### config.mk
export PLATFORM = asap7
export DESIGN_NAME = ro_freq_counter
export DESIGN_NICKNAME = d
export VERILOG_FILES = /design/src/rtl/ro_meas_pkg.sv /design/src/rtl/ro_edge_sync.sv /design/src/rtl/ro_freq_counter.sv
export SDC_FILE = /design/constraint.sdc
export NUM_CORES = 1
export LEC_CHECK = 0
export BUFFER_PORTS_ARGS = -buffer_cell BUFx2_ASAP7_75t_R
export CAP_MARGIN = 20
export CORE_MARGIN = 1
export CORE_UTILIZATION = 30
export CORNER = TC
export CTS_CLUSTER_SIZE = 16
export DETAILED_ROUTE_END_ITERATION = 6
export HOLD_SLACK_MARGIN = 3.0
export PLACE_DENSITY = 0.58
export SLEW_MARGIN = 15
export SYNTH_ARGS = -nofsm -noshare
export SYNTH_HDL_FRONTEND = slang
export SYNTH_HIERARCHICAL = 1
export SYNTH_MINIMUM_KEEP_SIZE = 0
export SYNTH_SLANG_ARGS = --single-unit
### constraint.sdc
# times in ps, capacitances in fF
create_clock -name wb_clk_i -period 383 [get_ports wb_clk_i]
set_input_delay 76.6 -clock wb_clk_i [delete_from_list [all_inputs] [get_ports wb_clk_i]]
set_output_delay 76.6 -clock wb_clk_i [all_outputs]
set_load 5 [all_outputs]
### src/rtl/ro_meas_pkg.sv
// Shared definitions for the ring-oscillator frequency counter: FSM states,
// register map offsets, reset constants and STATUS/CTRL bit positions.
package ro_meas_pkg;

  typedef enum logic [1:0] {
    ST_IDLE  = 2'd0,
    ST_ARM   = 2'd1,
    ST_COUNT = 2'd2,
    ST_DONE  = 2'd3
  } meas_state_t;

  // Decoded address window is 256 bytes; only the first four words are mapped.
  localparam int ADDR_WIN_W = 8;

  localparam logic [7:0] OFF_CTRL   = 8'h00;
  localparam logic [7:0] OFF_GATE   = 8'h04;
  localparam logic [7:0] OFF_COUNT  = 8'h08;
  localparam logic [7:0] OFF_STATUS = 8'h0C;

  localparam logic [31:0] GATE_RST = 32'd1000;

  localparam int CTRL_START = 0;
  localparam int CTRL_CONT  = 1;

  localparam int STAT_BUSY = 0;
  localparam int STAT_DONE = 1;
  localparam int STAT_OVF  = 2;

  function automatic logic state_is_busy(input meas_state_t st);
    return (st == ST_ARM) || (st == ST_COUNT);
  endfunction

endpackage

### src/rtl/ro_edge_sync.sv
// Two-flop synchroniser for an asynchronous oscillator tap followed by an edge
// register; rise is high for one cycle per synchronised rising edge.
module ro_edge_sync (
  input  logic clk,
  input  logic rst_n,
  input  logic async_in,
  output logic rise
);

  // [0],[1] form the synchroniser, [2] holds the previous synchronised value.
  logic [2:0] sync_reg;

  always_ff @(posedge clk or negedge rst_n) begin
    if (!rst_n) begin
      sync_reg <= '0;
    end else begin
      sync_reg <= {sync_reg[1:0], async_in};
    end
  end

  assign rise = sync_reg[1] & ~sync_reg[2];

endmodule

### src/rtl/ro_freq_counter.sv
// Gated rising-edge counter for a ring-oscillator tap with a Wishbone classic
// register interface (CTRL, GATE, COUNT, STATUS).
module ro_freq_counter
  import ro_meas_pkg::*;
#(
  parameter logic [31:0] BASE_ADDR = 32'h3000_0000,
  parameter int          CNT_W     = 32,
  // The gate may be made wider than the edge counter so that a narrow counter
  // can still be driven into saturation.
  parameter int          GATE_W    = CNT_W
) (
  input  logic        wb_clk_i,
  input  logic        wb_rst_ni,
  input  logic        ro_i,
  input  logic        wbs_cyc_i,
  input  logic        wbs_stb_i,
  input  logic        wbs_we_i,
  input  logic [31:0] wbs_adr_i,
  input  logic [31:0] wbs_dat_i,
  input  logic [3:0]  wbs_sel_i,
  output logic        wbs_ack_o,
  output logic [31:0] wbs_dat_o,
  output logic        busy_o,
  output logic        done_o
);

  localparam logic [31:0] GATE_RST_VAL = GATE_RST;

  meas_state_t       state_reg, state_next;
  logic              ack_reg;
  logic [31:0]       dat_reg;
  logic              cont_reg;
  logic [GATE_W-1:0] gate_reg;
  logic [GATE_W-1:0] gate_cnt_reg;
  logic [CNT_W-1:0]  edge_cnt_reg;
  logic [CNT_W-1:0]  count_reg;
  logic              done_reg, done_next;
  logic              ovf_reg, ovf_next;

  logic              ro_edge;
  logic              addr_hit;
  logic [7:0]        offset;
  logic              bus_req;
  logic              wr_req;
  logic              rd_req;
  logic              wr_ctrl_b0;
  logic              wr_gate;
  logic              wr_status_b0;
  logic              start_accept;
  logic              clr_done;
  logic              clr_ovf;
  logic              busy;
  logic              load_window;
  logic              edge_sat;
  logic [31:0]       gate_wide;
  logic [31:0]       gate_merged;
  logic [31:0]       rd_data;

  ro_edge_sync u_edge_sync (
    .clk      (wb_clk_i),
    .rst_n    (wb_rst_ni),
    .async_in (ro_i),
    .rise     (ro_edge)
  );

  // Bus decode: ack_reg masks the request so a held strobe never sees two acks in a row.
  assign addr_hit = (wbs_adr_i[31:ADDR_WIN_W] == BASE_ADDR[31:ADDR_WIN_W]);
  assign offset   = wbs_adr_i[7:0];
  assign bus_req  = wbs_cyc_i & wbs_stb_i & addr_hit & ~ack_reg;
  assign wr_req   = bus_req & wbs_we_i;
  assign rd_req   = bus_req & ~wbs_we_i;

  assign wr_ctrl_b0   = wr_req && (offset == OFF_CTRL) && wbs_sel_i[0];
  assign wr_gate      = wr_req && (offset == OFF_GATE);
  assign wr_status_b0 = wr_req && (offset == OFF_STATUS) && wbs_sel_i[0];

  assign busy         = state_is_busy(state_reg);
  assign start_accept = wr_ctrl_b0 && wbs_dat_i[CTRL_START] && !busy;
  assign clr_done     = wr_status_b0 && wbs_dat_i[STAT_DONE];
  assign clr_ovf      = wr_status_b0 && wbs_dat_i[STAT_OVF];
  assign edge_sat     = (edge_cnt_reg == {CNT_W{1'b1}});

  assign gate_wide = 32'(gate_reg);

  genvar gi;
  generate
    for (gi = 0; gi < 4; gi++) begin : g_gate_lane
      assign gate_merged[8*gi +: 8] = wbs_sel_i[gi] ? wbs_dat_i[8*gi +: 8]
                                                    : gate_wide[8*gi +: 8];
    end
  endgenerate

  always_comb begin
    rd_data = '0;
    case (offset)
      OFF_CTRL:   rd_data[CTRL_CONT] = cont_reg;
      OFF_GATE:   rd_data = gate_wide;
      OFF_COUNT:  rd_data = 32'(count_reg);
      OFF_STATUS: begin
        rd_data[STAT_BUSY] = busy;
        rd_data[STAT_DONE] = done_reg;
        rd_data[STAT_OVF]  = ovf_reg;
      end
      default:    rd_data = '0;
    endcase
  end

  // A zero-length gate skips ARM/COUNT and produces an immediate zero result.
  always_comb begin
    state_next  = state_reg;
    load_window = 1'b0;
    case (state_reg)
      ST_IDLE: begin
        if (start_accept) begin
          load_window = 1'b1;
          state_next  = (gate_reg == '0) ? ST_DONE : ST_ARM;
        end
      end
      ST_ARM: begin
        state_next = ST_COUNT;
      end
      ST_COUNT: begin
        if (gate_cnt_reg == GATE_W'(1)) begin
          state_next = ST_DONE;
        end
      end
      ST_DONE: begin
        if (cont_reg || start_accept) begin
          load_window = 1'b1;
          state_next  = (gate_reg == '0) ? ST_DONE : ST_ARM;
        end else begin
          state_next = ST_IDLE;
        end
      end
      default: state_next = ST_IDLE;
    endcase
  end

  // done is a level that a new window (ARM) or a W1C clears; a fresh result wins.
  always_comb begin
    done_next = done_reg;
    if (clr_done || (state_reg == ST_ARM)) begin
      done_next = 1'b0;
    end
    if (state_reg == ST_DONE) begin
      done_next = 1'b1;
    end
  end

  always_comb begin
    ovf_next = ovf_reg;
    if (clr_ovf) begin
      ovf_next = 1'b0;
    end
    if ((state_reg == ST_COUNT) && ro_edge && edge_sat) begin
      ovf_next = 1'b1;
    end
  end

  always_ff @(posedge wb_clk_i or negedge wb_rst_ni) begin
    if (!wb_rst_ni) begin
      state_reg    <= ST_IDLE;
      ack_reg      <= 1'b0;
      dat_reg      <= '0;
      cont_reg     <= 1'b0;
      gate_reg     <= GATE_RST_VAL[GATE_W-1:0];
      gate_cnt_reg <= '0;
      edge_cnt_reg <= '0;
      count_reg    <= '0;
      done_reg     <= 1'b0;
      ovf_reg      <= 1'b0;
    end else begin
      state_reg <= state_next;
      ack_reg   <= bus_req;
      dat_reg   <= rd_req ? rd_data : '0;
      done_reg  <= done_next;
      ovf_reg   <= ovf_next;

      if (wr_ctrl_b0) begin
        cont_reg <= wbs_dat_i[CTRL_CONT];
      end
      if (wr_gate) begin
        gate_reg <= gate_merged[GATE_W-1:0];
      end

      if (load_window) begin
        edge_cnt_reg <= '0;
        gate_cnt_reg <= gate_reg;
      end else if (state_reg == ST_COUNT) begin
        gate_cnt_reg <= gate_cnt_reg - GATE_W'(1);
        if (ro_edge && !edge_sat) begin
          edge_cnt_reg <= edge_cnt_reg + CNT_W'(1);
        end
      end

      if (state_reg == ST_DONE) begin
        count_reg <= edge_cnt_reg;
      end
    end
  end

  assign wbs_ack_o = ack_reg;
  assign wbs_dat_o = dat_reg;
  assign busy_o    = busy;
  assign done_o    = done_reg;

endmodule

==> results of run 1 <==
## report_power, final
part / internal [mW] / switching (mW)
clock network: 0.212 / 0.219
logic: 0.0402 / 0.0579
registers: 0.365 / 0.00808
total: 0.618 / 0.285
## metal layers
layer / GRT usage [%] / part of all wire (%) / vias up
M1: - / - / 3326
M2: 15.1 / 38 / 5189
M3: 14.6 / 52 / 397
M4: 1.48 / 4.9 / 128
M5: 2.54 / 4.7 / 0
M6: 0 / 0 / 0
M7: 0 / 0 / -
## worst paths after layout
kind / end / depth (start not counted) / slack (ps)
setup reg to reg: gate_cnt_reg[23]$_DFFE_PN0P_ / 7 / 29
hold reg to reg: u_edge_sync/sync_reg[1]$_DFF_PN0_ / 1 / 45
hold / removal: gate_reg[10]$_DFFE_PN0P_ / 2 / 11
setup / recovery: gate_cnt_reg[23]$_DFFE_PN0P_ / 7 / 29
min in group asynchronous: gate_reg[22]$_DFFE_PN0P_ / 2 / 22
max in group asynchronous: count_reg[2]$_DFFE_PN0P_ / 3 / 230
## synthesized netlist by cell type
cell | instances | share of area (%)
OR2x2 | 13 | 0.89
BUFx6f | 6 | 0.69
BUFx12f | 2 | 0.41
AND4x1 | 26 | 2.1
AND3x1 | 29 | 2.0
AOI22x1 | 1 | 0.11
NOR3x1 | 8 | 1.0
AND5x1 | 7 | 0.64
OR5x1 | 4 | 0.37
AO22x1 | 3 | 0.31
XNOR2x2 | 1 | 0.13
BUFx3 | 11 | 0.76
AND2x4 | 1 | 0.11
NAND2x1 | 66 | 4.5
OR4x1 | 27 | 2.2
INVx4 | 1 | 0.069
INVx1 | 95 | 3.3
OA21x2 | 59 | 4.7
OR3x1 | 35 | 2.4
AOI21x1 | 36 | 3.3
OAI21x1 | 26 | 2.4
DFFASRHQNx1 | 169 | 50
TIEHIx1 | 2 | 0.069
OA211x2 | 5 | 0.46
OA222x2 | 1 | 0.14
OAI22x1 | 30 | 3.4
AO31x2 | 1 | 0.18
NOR2x1 | 22 | 1.5
NAND3x1 | 1 | 0.13
AOI211x1 | 3 | 0.41
AO21x1 | 41 | 2.8
XOR2x2 | 3 | 0.38
AO32x1 | 10 | 0.92
BUFx2 | 29 | 1.7
AND2x2 | 67 | 4.6
AO221x1 | 4 | 0.46
AO222x2 | 1 | 0.14
## cell type report
cell class	count	area share, %
clock inverters	14	1.45
inverters	96	2.78
well taps	150	2.86
flip-flops and latches	169	41.9
multi-input cells	531	35.6
clock buffers	18	2.32
tie cells	169	4.84
repair buffers	153	8.27
## through the flow
stage / power (mW) / area, µm²
floorplan: 0.446 / 135
global placement: 0.479 / 147
detailed placement: 0.480 / 147
CTS: 0.910 / 153
global route: 0.933 / 153
finish: 0.903 / 153
## kinds of logic (layout without fill, tap and decap cells)
kind of cell | after synthesis | after routing | share of synthesized area (%)
buffers and inverters | 144 | 281 | 6.85
AOI/OAI and AO/OA | 221 | 221 | 19.8
xor gates and xnor gates | 4 | 4 | 0.504
DFF | 169 | 169 | 50.3
and+or+nand+nor | 306 | 306 | 22.5
other | 2 | 169 | 0.0687
==> out/summary.txt, run 1 <==
TritonCTS clock tree = built
Fin util = 36.8%
CP bufs+invs = 1
Drt first pass iters = 3
First-pass GRT wire length = 4420 µm
Die width = 22.6 µm
Most frequent cells in the layout = DFFASRHQNx1 (169), TIEHIx1 (169), BUFx2 (113), INVx1 (95), AND2x2 (67)
Status = complete, no violations
Synth unique cells = 37
Hold buffers post-CTS = 2
Core Box Area = 416 µm²
Post-DR vias/cell = 6.95
Worst Path Required = 450 ps
H-tree depth = 4
Mapped Area = 127 µm²
ANT cells = 0
DRT antenna net count = 0
Cts bufs inserted = 17
Worst Setup SP = state_reg[1]$_DFFE_PN0P_
TritonCTS Sinks = 169
R2R Path Start = state_reg[1]$_DFFE_PN0P_
IO buf count = 108
Hold path startpoint = wbs_dat_i[10]
Reg area = 64.1 µm²
Clk slew on worst S/H paths = 19 ps
Total track usage = 6.93%
Syn Area/Cell = 0.150 µm²
Area delta synth->final = 20.1%
Fillers = 2072
Power Density = 5900 mW/mm²
Detailed-route wire length per cell = 2.21 µm
Starting Density = 30.6%
Setup WS pre-CTS = -3.51 ps
Largest net degree at the start of global routing = 62
M2 Routed Length = 1100 µm
Worst path slowest cell = DFFASRHQNx1
GR Overflow Total = 0
CP Launch Type = flop
CTS Buffer Depth = 2
YS warnings = 33
DP HPWL = 2200 µm
RSZ-0062 raised after global routing = no
Final worst slack = 29.0 ps
Minimum clock period = 354 ps
Crit path DAT = 421 ps
Setup TNS = 0 ps
Share of cells above drive strength 1 = 29.4%
Clock Skew = 6.58 ps
Die H = 22.6 µm
Crit path max-delay family = flip-flops
Slew Viols, Final = 0
Worst-path fanout max = 34
Seq/Total Area, Yosys = 50.3%
Drt drc = 0
Number of global-route vias before repair = 8376
Max-Cap Viols = 0
Max_slew headroom = 42.2%
Synthesized netlist cell count = 846
Post-cts repair resize count = 0
Hold crit path type = primary input to flop
Vias after detailed routing = 9040
Largest stage delay, worst path = 87 ps
Final hold slack = 10.8 ps
Post-CTS setup buffer count = 0
WL final = 2880 µm
I/O Pins = 109
Worst VDD drop = 2330 µV
M3 Wirelength = 1500 µm
Critical setup path kind = flop to flop
Seq cells post-synth = 169
Worst skew pair latency = 88 ps
P_leak = 125 nW
Multi-input logic area = 54.4 µm²
Period utilization = 92.4%
Cells after DPL = 1262
Non-filler cells, final = 1300
Root Buffer = BUFx4
Crit-path cells = XOR2x2 > OR4x1 > OR3x1 > OAI21x1 > BUFx10 > AO32x1 > AO21x1
M4 wire length = 140 µm
Setup crit end kind = flop
Layout net count = 1211
Iter 0 DRT Violations = 206
Final setup vio count = 0
Max frequency = 2.82 GHz
Die area = 511 µm²
Slew at the pin closest to its max-slew limit = 185 ps
Placer Congestion = 0.592
Final hold vios = 0
Row count = 75
Power figures use the tool's default switching activity.
==> run 2: changes to the inputs <==
CORE_MARGIN = 0.75   (was 1)
SETUP_SLACK_MARGIN = 30.0   (was unset)
==> out/summary.txt, run 2 (same netlist as run 1, synthesis figures left out) <==
Switching share of power = 28.9% (-2.6 points)
Area delta synth->final = 19.5%
Slew Viols, Final = 0 (unchanged)
Cts bufs inserted = 17 (unchanged)
WL final = 2880 µm (about the same)
Crit path max-delay family = simple AND/OR/NAND/NOR gates
CP bufs+invs = 0 (-1)
Crit path DAT = 414 ps (-7 ps)
Flop-to-flop setup slack = 36 ps (+7 ps)
Hold path startpoint = wbs_dat_i[13]
TritonCTS clock tree = built
Clock Skew = 6.66 ps (+0.0730 ps)
GR Overflow Total = 0 (unchanged)
Row count = 76 (+1.3%)
Worst path slowest cell = DFFASRHQNx1
Iter 0 DRT Violations = 192 (-6.8%)
TritonCTS Sinks = 169 (unchanged)
Worst Path Required = 450 ps (about the same)
Worst-path fanout max = 7 (-79%)
DP HPWL = 2160 µm (-1.7%)
CTS Buffer Depth = 2 (unchanged)
Detailed-route wire length per cell = 2.22 µm (+0.20%)
IO buf count = 108 (unchanged)
Layout net count = 1207 (-0.33%)
ANT cells = 0 (unchanged)
Sw Pwr = 268 µW (-5.9%)
Setup TNS = 0 ps (unchanged)
Largest stage delay, worst path = 72 ps (-15 ps)
Max-Cap Viols = 0 (unchanged)
Multi-input logic area = 54.6 µm² (+0.35%)
Hold crit path type = primary input to flop
Crit-path cells = OR4x1 > OR3x1 > OR3x2 > OR4x1 > OAI21x1 > AND3x1
Final hold vios = 0 (unchanged)
Drt drc = 0 (unchanged)
Die area = 488 µm² (-4.4%)
Period utilization = 90.5% (-1.9 points)
Fin util = 36.0% (-0.76 points)
M3 Wirelength = 1520 µm (+1.7%)
Most frequent cells in the layout = DFFASRHQNx1 (169), TIEHIx1 (169), BUFx2 (112), INVx1 (95), AND2x2 (67)
Fillers = 2073 (+0.048%)
Total power = 927 µW (+2.7%)
DRT antenna net count = 0 (unchanged)
Post-DR vias/cell = 6.97 (+0.30%)
Worst Setup SP = edge_cnt_reg[2]$_DFFE_PN0P_
Gate power share = 10.9% (about the same)
Setup crit end kind = flop
Starting Density = 30.1% (-0.48 points)
P_leak = 125 nW (about the same)
Total track usage = 7.32% (+0.39 points)
Slew at the pin closest to its max-slew limit = 167 ps (-18.3 ps)
Power Density = 6090 mW/mm² (+3.2%)
Vias after detailed routing = 9046 (+0.066%)
Worst R2R Path Depth = 6 (-1)
Worst VDD drop = 2510 µV (+7.7%)
Die H = 22.1 µm (-2.2%)
Max_slew headroom = 47.9% (+5.7 points)
Placer Congestion = 0.569 (-3.9%)
I/O Pins = 109 (unchanged)
Sequential Power Share = 40.3% (-1.1 points)
Core Box Area = 422 µm² (+1.6%)
RSZ-0062 raised after global routing = no
Number of global-route vias before repair = 8263 (-1.3%)
RR Endpoint = edge_cnt_reg[13]$_DFFE_PN0P_
M2 Routed Length = 1090 µm (-1.0%)
R2R Path Start = edge_cnt_reg[2]$_DFFE_PN0P_
Most used cell, CP = OR4x1
Critical path destination = edge_cnt_reg[13]$_DFFE_PN0P_
Max frequency = 2.88 GHz (+2.1%)
Clk slew on worst S/H paths = 18 ps (about the same)
Clock network power share = 48.8% (+1.1 points)
Minimum clock period = 347 ps (-7.38 ps)
Largest net degree at the start of global routing = 61 (-1.6%)
Reg area = 64.1 µm² (unchanged)
Drt first pass iters = 4 (+1)
Status = complete, no violations
CP Launch Type = flop
Die width = 22.1 µm (-2.2%)
First-pass GRT wire length = 4420 µm (about the same)
Final setup vio count = 0 (unchanged)
Root Buffer = BUFx4
Critical setup path kind = flop to flop
Critical Path Stages = 6 (-1)
Int Pwr = 659 µW (+6.6%)
M4 wire length = 149 µm (+6.4%)
Worst skew pair latency = 89 ps (about the same)
H-tree depth = 4 (unchanged)
Share of cells above drive strength 1 = 29.4% (+0.041 points)
## run 2: metrics by stage
stage | setup slack, ps | cells | hold slack, ps | cell area (µm²)
floorplan | 28.9 | 1013 | 46.6 | 135
global placement | 5.83 | 1262 | 48.1 | 147
detailed placement | 3.87 | 1262 | 47.5 | 147
CTS | 30.6 | 1296 | 5.62 | 152
global route | 31.0 | 1297 | 3.67 | 152
finish | 36.4 | 1297 | 10.7 | 152
## run 2: layer usage
metal	GRT usage (%)	part of all wire, %
M7	0	0
M6	0	0
M5	2.29	3.9
M4	1.62	5.2
M3	15.4	53
M2	16.4	38
## run 2: cell type report
cell class,count,share of cell area [%]
clock buffer,24,2.98
clock inverter,7,0.431
inverter,96,2.79
multi-input combinational,531,35.9
sequential,169,42.1
tap,152,2.91
tie,169,4.86
timing repair buffer,149,8.03
## run 2: what timing repair did
action | in CTS | in global routing
resized for setup | 0 | 1
endpoints found under the setup margin | 0 | 2
setup buffers | 0 | 1
hold endpoints to repair | 7 | 0
hold buffers | 3 | 0
## run 2: worst min path at each step
stage / end / cells after the start / slack [ps]
finish: gate_reg[13]$_DFFE_PN0P_ / 2 / 11
global route: gate_reg[13]$_DFFE_PN0P_ / 2 / 4
CTS: gate_reg[13]$_DFFE_PN0P_ / 2 / 6
detailed placement: u_edge_sync/sync_reg[1]$_DFF_PN0_ / 1 / 47
global placement: u_edge_sync/sync_reg[1]$_DFF_PN0_ / 1 / 48
floorplan: u_edge_sync/sync_reg[1]$_DFF_PN0_ / 1 / 47
## run 2: power by group through the flow
stage                     clock network (mW)  logic, mW  registers, mW
after floorplan                            0     0.0613          0.385
after global placement                     0     0.0964          0.383
after detailed placement                   0     0.0973          0.383
after CTS                              0.460     0.0980          0.374
after global routing                   0.476      0.107          0.374
final                                  0.453      0.101          0.374
==> run 3: changes to the inputs <==
MAX_ROUTING_LAYER = M5   (was unset)
==> out/summary.txt, run 3 (same netlist as run 1, synthesis figures left out) <==
Area delta synth->final = 19.1%
Setup TNS = 0 ps (unchanged)
H-tree depth = 4 (unchanged)
Critical path destination = edge_cnt_reg[26]$_DFFE_PN0P_
Post-cts repair resize count = 0 (unchanged)
CP Launch Type = flop
Layout net count = 1207 (unchanged)
Detailed-route wire length per cell = 2.25 µm (+1.3%)
Core Box Area = 422 µm² (unchanged)
Gate power share = 11.0% (about the same)
Starting Density = 30.1% (unchanged)
Root Buffer = BUFx4
Cells after DPL = 1260 (-0.16%)
Die H = 22.1 µm (unchanged)
Non-filler cells, final = 1295 (-0.15%)
Critical setup path kind = flop to flop
Max-Cap Viols = 0 (unchanged)
First-pass GRT wire length = 4430 µm (+0.25%)
Share of cells above drive strength 1 = 29.2% (-0.21 points)
R2R Path Start = edge_cnt_reg[2]$_DFFE_PN0P_
Slew Viols, Final = 0 (unchanged)
DR top layer = M5
Die width = 22.1 µm (unchanged)
Final non-filler cell area = 152 µm² (-0.36%)
Minimum clock period = 343 ps (-3.48 ps)
Largest net degree at the start of global routing = 85 (+39%)
Clk slew on worst S/H paths = 19 ps (about the same)
Power Density = 5890 mW/mm² (-3.4%)
Setup crit end kind = flop
Worst Path Required = 450 ps (about the same)
RSZ-0062 raised after global routing = no
Fillers = 2098 (+1.2%)
Cell Area, Placed = 146 µm² (-0.12%)
Hold crit path type = primary input to flop
Worst skew pair latency = 87 ps (-2 ps)
Total track usage = 9.52% (+2.2 points)
Placer Congestion = 0.633 (+11%)
M4 wire length = 157 µm (+5.4%)
Worst-path fanout max = 8 (+1)
Sequential Power Share = 41.9% (+1.6 points)
GR Overflow Total = 0 (unchanged)
IO buf count = 108 (unchanged)
Drt first pass iters = 4 (unchanged)
Sw Pwr = 259 µW (-3.4%)
Final hold vios = 0 (unchanged)
Worst R2R Path Depth = 8 (+2)
Period utilization = 89.6% (-0.91 points)
Status = complete, no violations
DRT antenna net count = 0 (unchanged)
Int Pwr = 633 µW (-3.9%)
WL final = 2910 µm (+1.1%)
Row count = 76 (unchanged)
Setup WS pre-CTS = 2.41 ps (-1.47 ps)
Most frequent cells in the layout = DFFASRHQNx1 (169), TIEHIx1 (169), BUFx2 (114), INVx1 (95), AND2x2 (67)
Die area = 488 µm² (unchanged)
TritonCTS clock tree = built
Vias after detailed routing = 9055 (+0.099%)
Worst VDD drop = 2580 µV (+2.7%)
Flop-to-flop setup slack = 40 ps (+3 ps)
M3 Wirelength = 1530 µm (+0.53%)
Switching share of power = 29.0% (+0.093 points)
Cts bufs inserted = 17 (unchanged)
M2 Routed Length = 1090 µm (-0.37%)
Max_slew headroom = 26.4% (-21 points)
ANT cells = 0 (unchanged)
RR Endpoint = edge_cnt_reg[26]$_DFFE_PN0P_
Worst Setup SP = edge_cnt_reg[2]$_DFFE_PN0P_
TritonCTS Sinks = 169 (unchanged)
Final worst slack = 39.8 ps (+3.48 ps)
P_leak = 124 nW (-0.60%)
Final setup vio count = 0 (unchanged)
CTS Buffer Depth = 2 (unchanged)
Iter 0 DRT Violations = 194 (+1.0%)
Post-DR vias/cell = 6.99 (+0.25%)
Slew at the pin closest to its max-slew limit = 235 ps (+68.8 ps)
I/O Pins = 109 (unchanged)
Clock network power share = 47.1% (-1.7 points)
DP HPWL = 2170 µm (+0.51%)
Drt drc = 0 (unchanged)
Clock Skew = 6.32 ps (-0.335 ps)
Number of global-route vias before repair = 8295 (+0.39%)
Crit path DAT = 410 ps (-4 ps)
Max frequency = 2.91 GHz (+1.0%)
[run 3: changes by cell type in the layout (fill, tap and decap cells not counted), moves of 2 or more]
cell    change
BUFx3       -2
BUFx6f      +2
INVx5       -5
BUFx10      -4
BUFx2       +2
INVx3       +2
[run 3: power by group through the flow]
stage,logic [mW],clock network (mW),registers (mW)
3_5_place_dp,0.0965,0,0.383
6_report,0.0978,0.420,0.374
4_1_cts,0.0972,0.425,0.374
5_1_grt,0.104,0.441,0.375
3_3_place_gp,0.0957,0,0.383
2_1_floorplan,0.0613,0,0.385
[run 3: worst min path at each step]
stage / startpoint / to / slack (ps) / cells past startpoint
2_1_floorplan: u_edge_sync/sync_reg[0]$_DFF_PN0_ / u_edge_sync/sync_reg[1]$_DFF_PN0_ / 47 / 1
3_3_place_gp: u_edge_sync/sync_reg[0]$_DFF_PN0_ / u_edge_sync/sync_reg[1]$_DFF_PN0_ / 47 / 1
3_5_place_dp: u_edge_sync/sync_reg[0]$_DFF_PN0_ / u_edge_sync/sync_reg[1]$_DFF_PN0_ / 48 / 1
4_1_cts: wbs_dat_i[13] / gate_reg[13]$_DFFE_PN0P_ / 7 / 2
5_1_grt: wbs_dat_i[14] / gate_reg[14]$_DFFE_PN0P_ / 3 / 2
6_report: wbs_dat_i[14] / gate_reg[14]$_DFFE_PN0P_ / 11 / 2
[run 3: area by class of cell]
type | instances | area [µm²] | share of cell area [%]
timing repair buffer | 149 | 12.2 | 8.05
sequential | 169 | 64.1 | 42.3
tap | 152 | 4.43 | 2.92
clock buffer | 23 | 4.17 | 2.75
clock inverter | 6 | 0.496 | 0.327
multi-input combinational | 531 | 54.6 | 36.0
inverter | 96 | 4.24 | 2.80
tie | 169 | 7.39 | 4.88
[run 3: metal layers]
layer  up-vias  GRT usage, %
M3         435          15.6
M6           0             -
M1        3315             -
M2        5167          15.7
M4         138          1.85
M5           0          2.47
M7           -             -
[run 3: worst max-delay path: stages (launching register included)]
cell	delay, ps
DFFASRHQNx1	74
OR4x1	52
BUFx3	26
NOR3x1	24
NAND2x1	20
BUFx3	29
OR4x1	42
XNOR2x2	31
AO32x1	23
[run 3: timing repair]
item,in CTS,in global routing
setup buffers,0,2
hold endpoints to repair,3,0
hold buffers,4,0
pin swaps,1,1
endpoints found under the setup margin,1,2
[run 3: per-stage QoR]
stage / utilization (%) / hold slack [ps] / power, mW
after floorplan: - / 46.6 / 0.446
after global placement: 34.7 / 47.4 / 0.479
after detailed placement: 34.7 / 47.6 / 0.479
after CTS: 35.9 / 6.72 / 0.896
after global routing: 35.9 / 3.18 / 0.919
final: 35.9 / 10.9 / 0.892
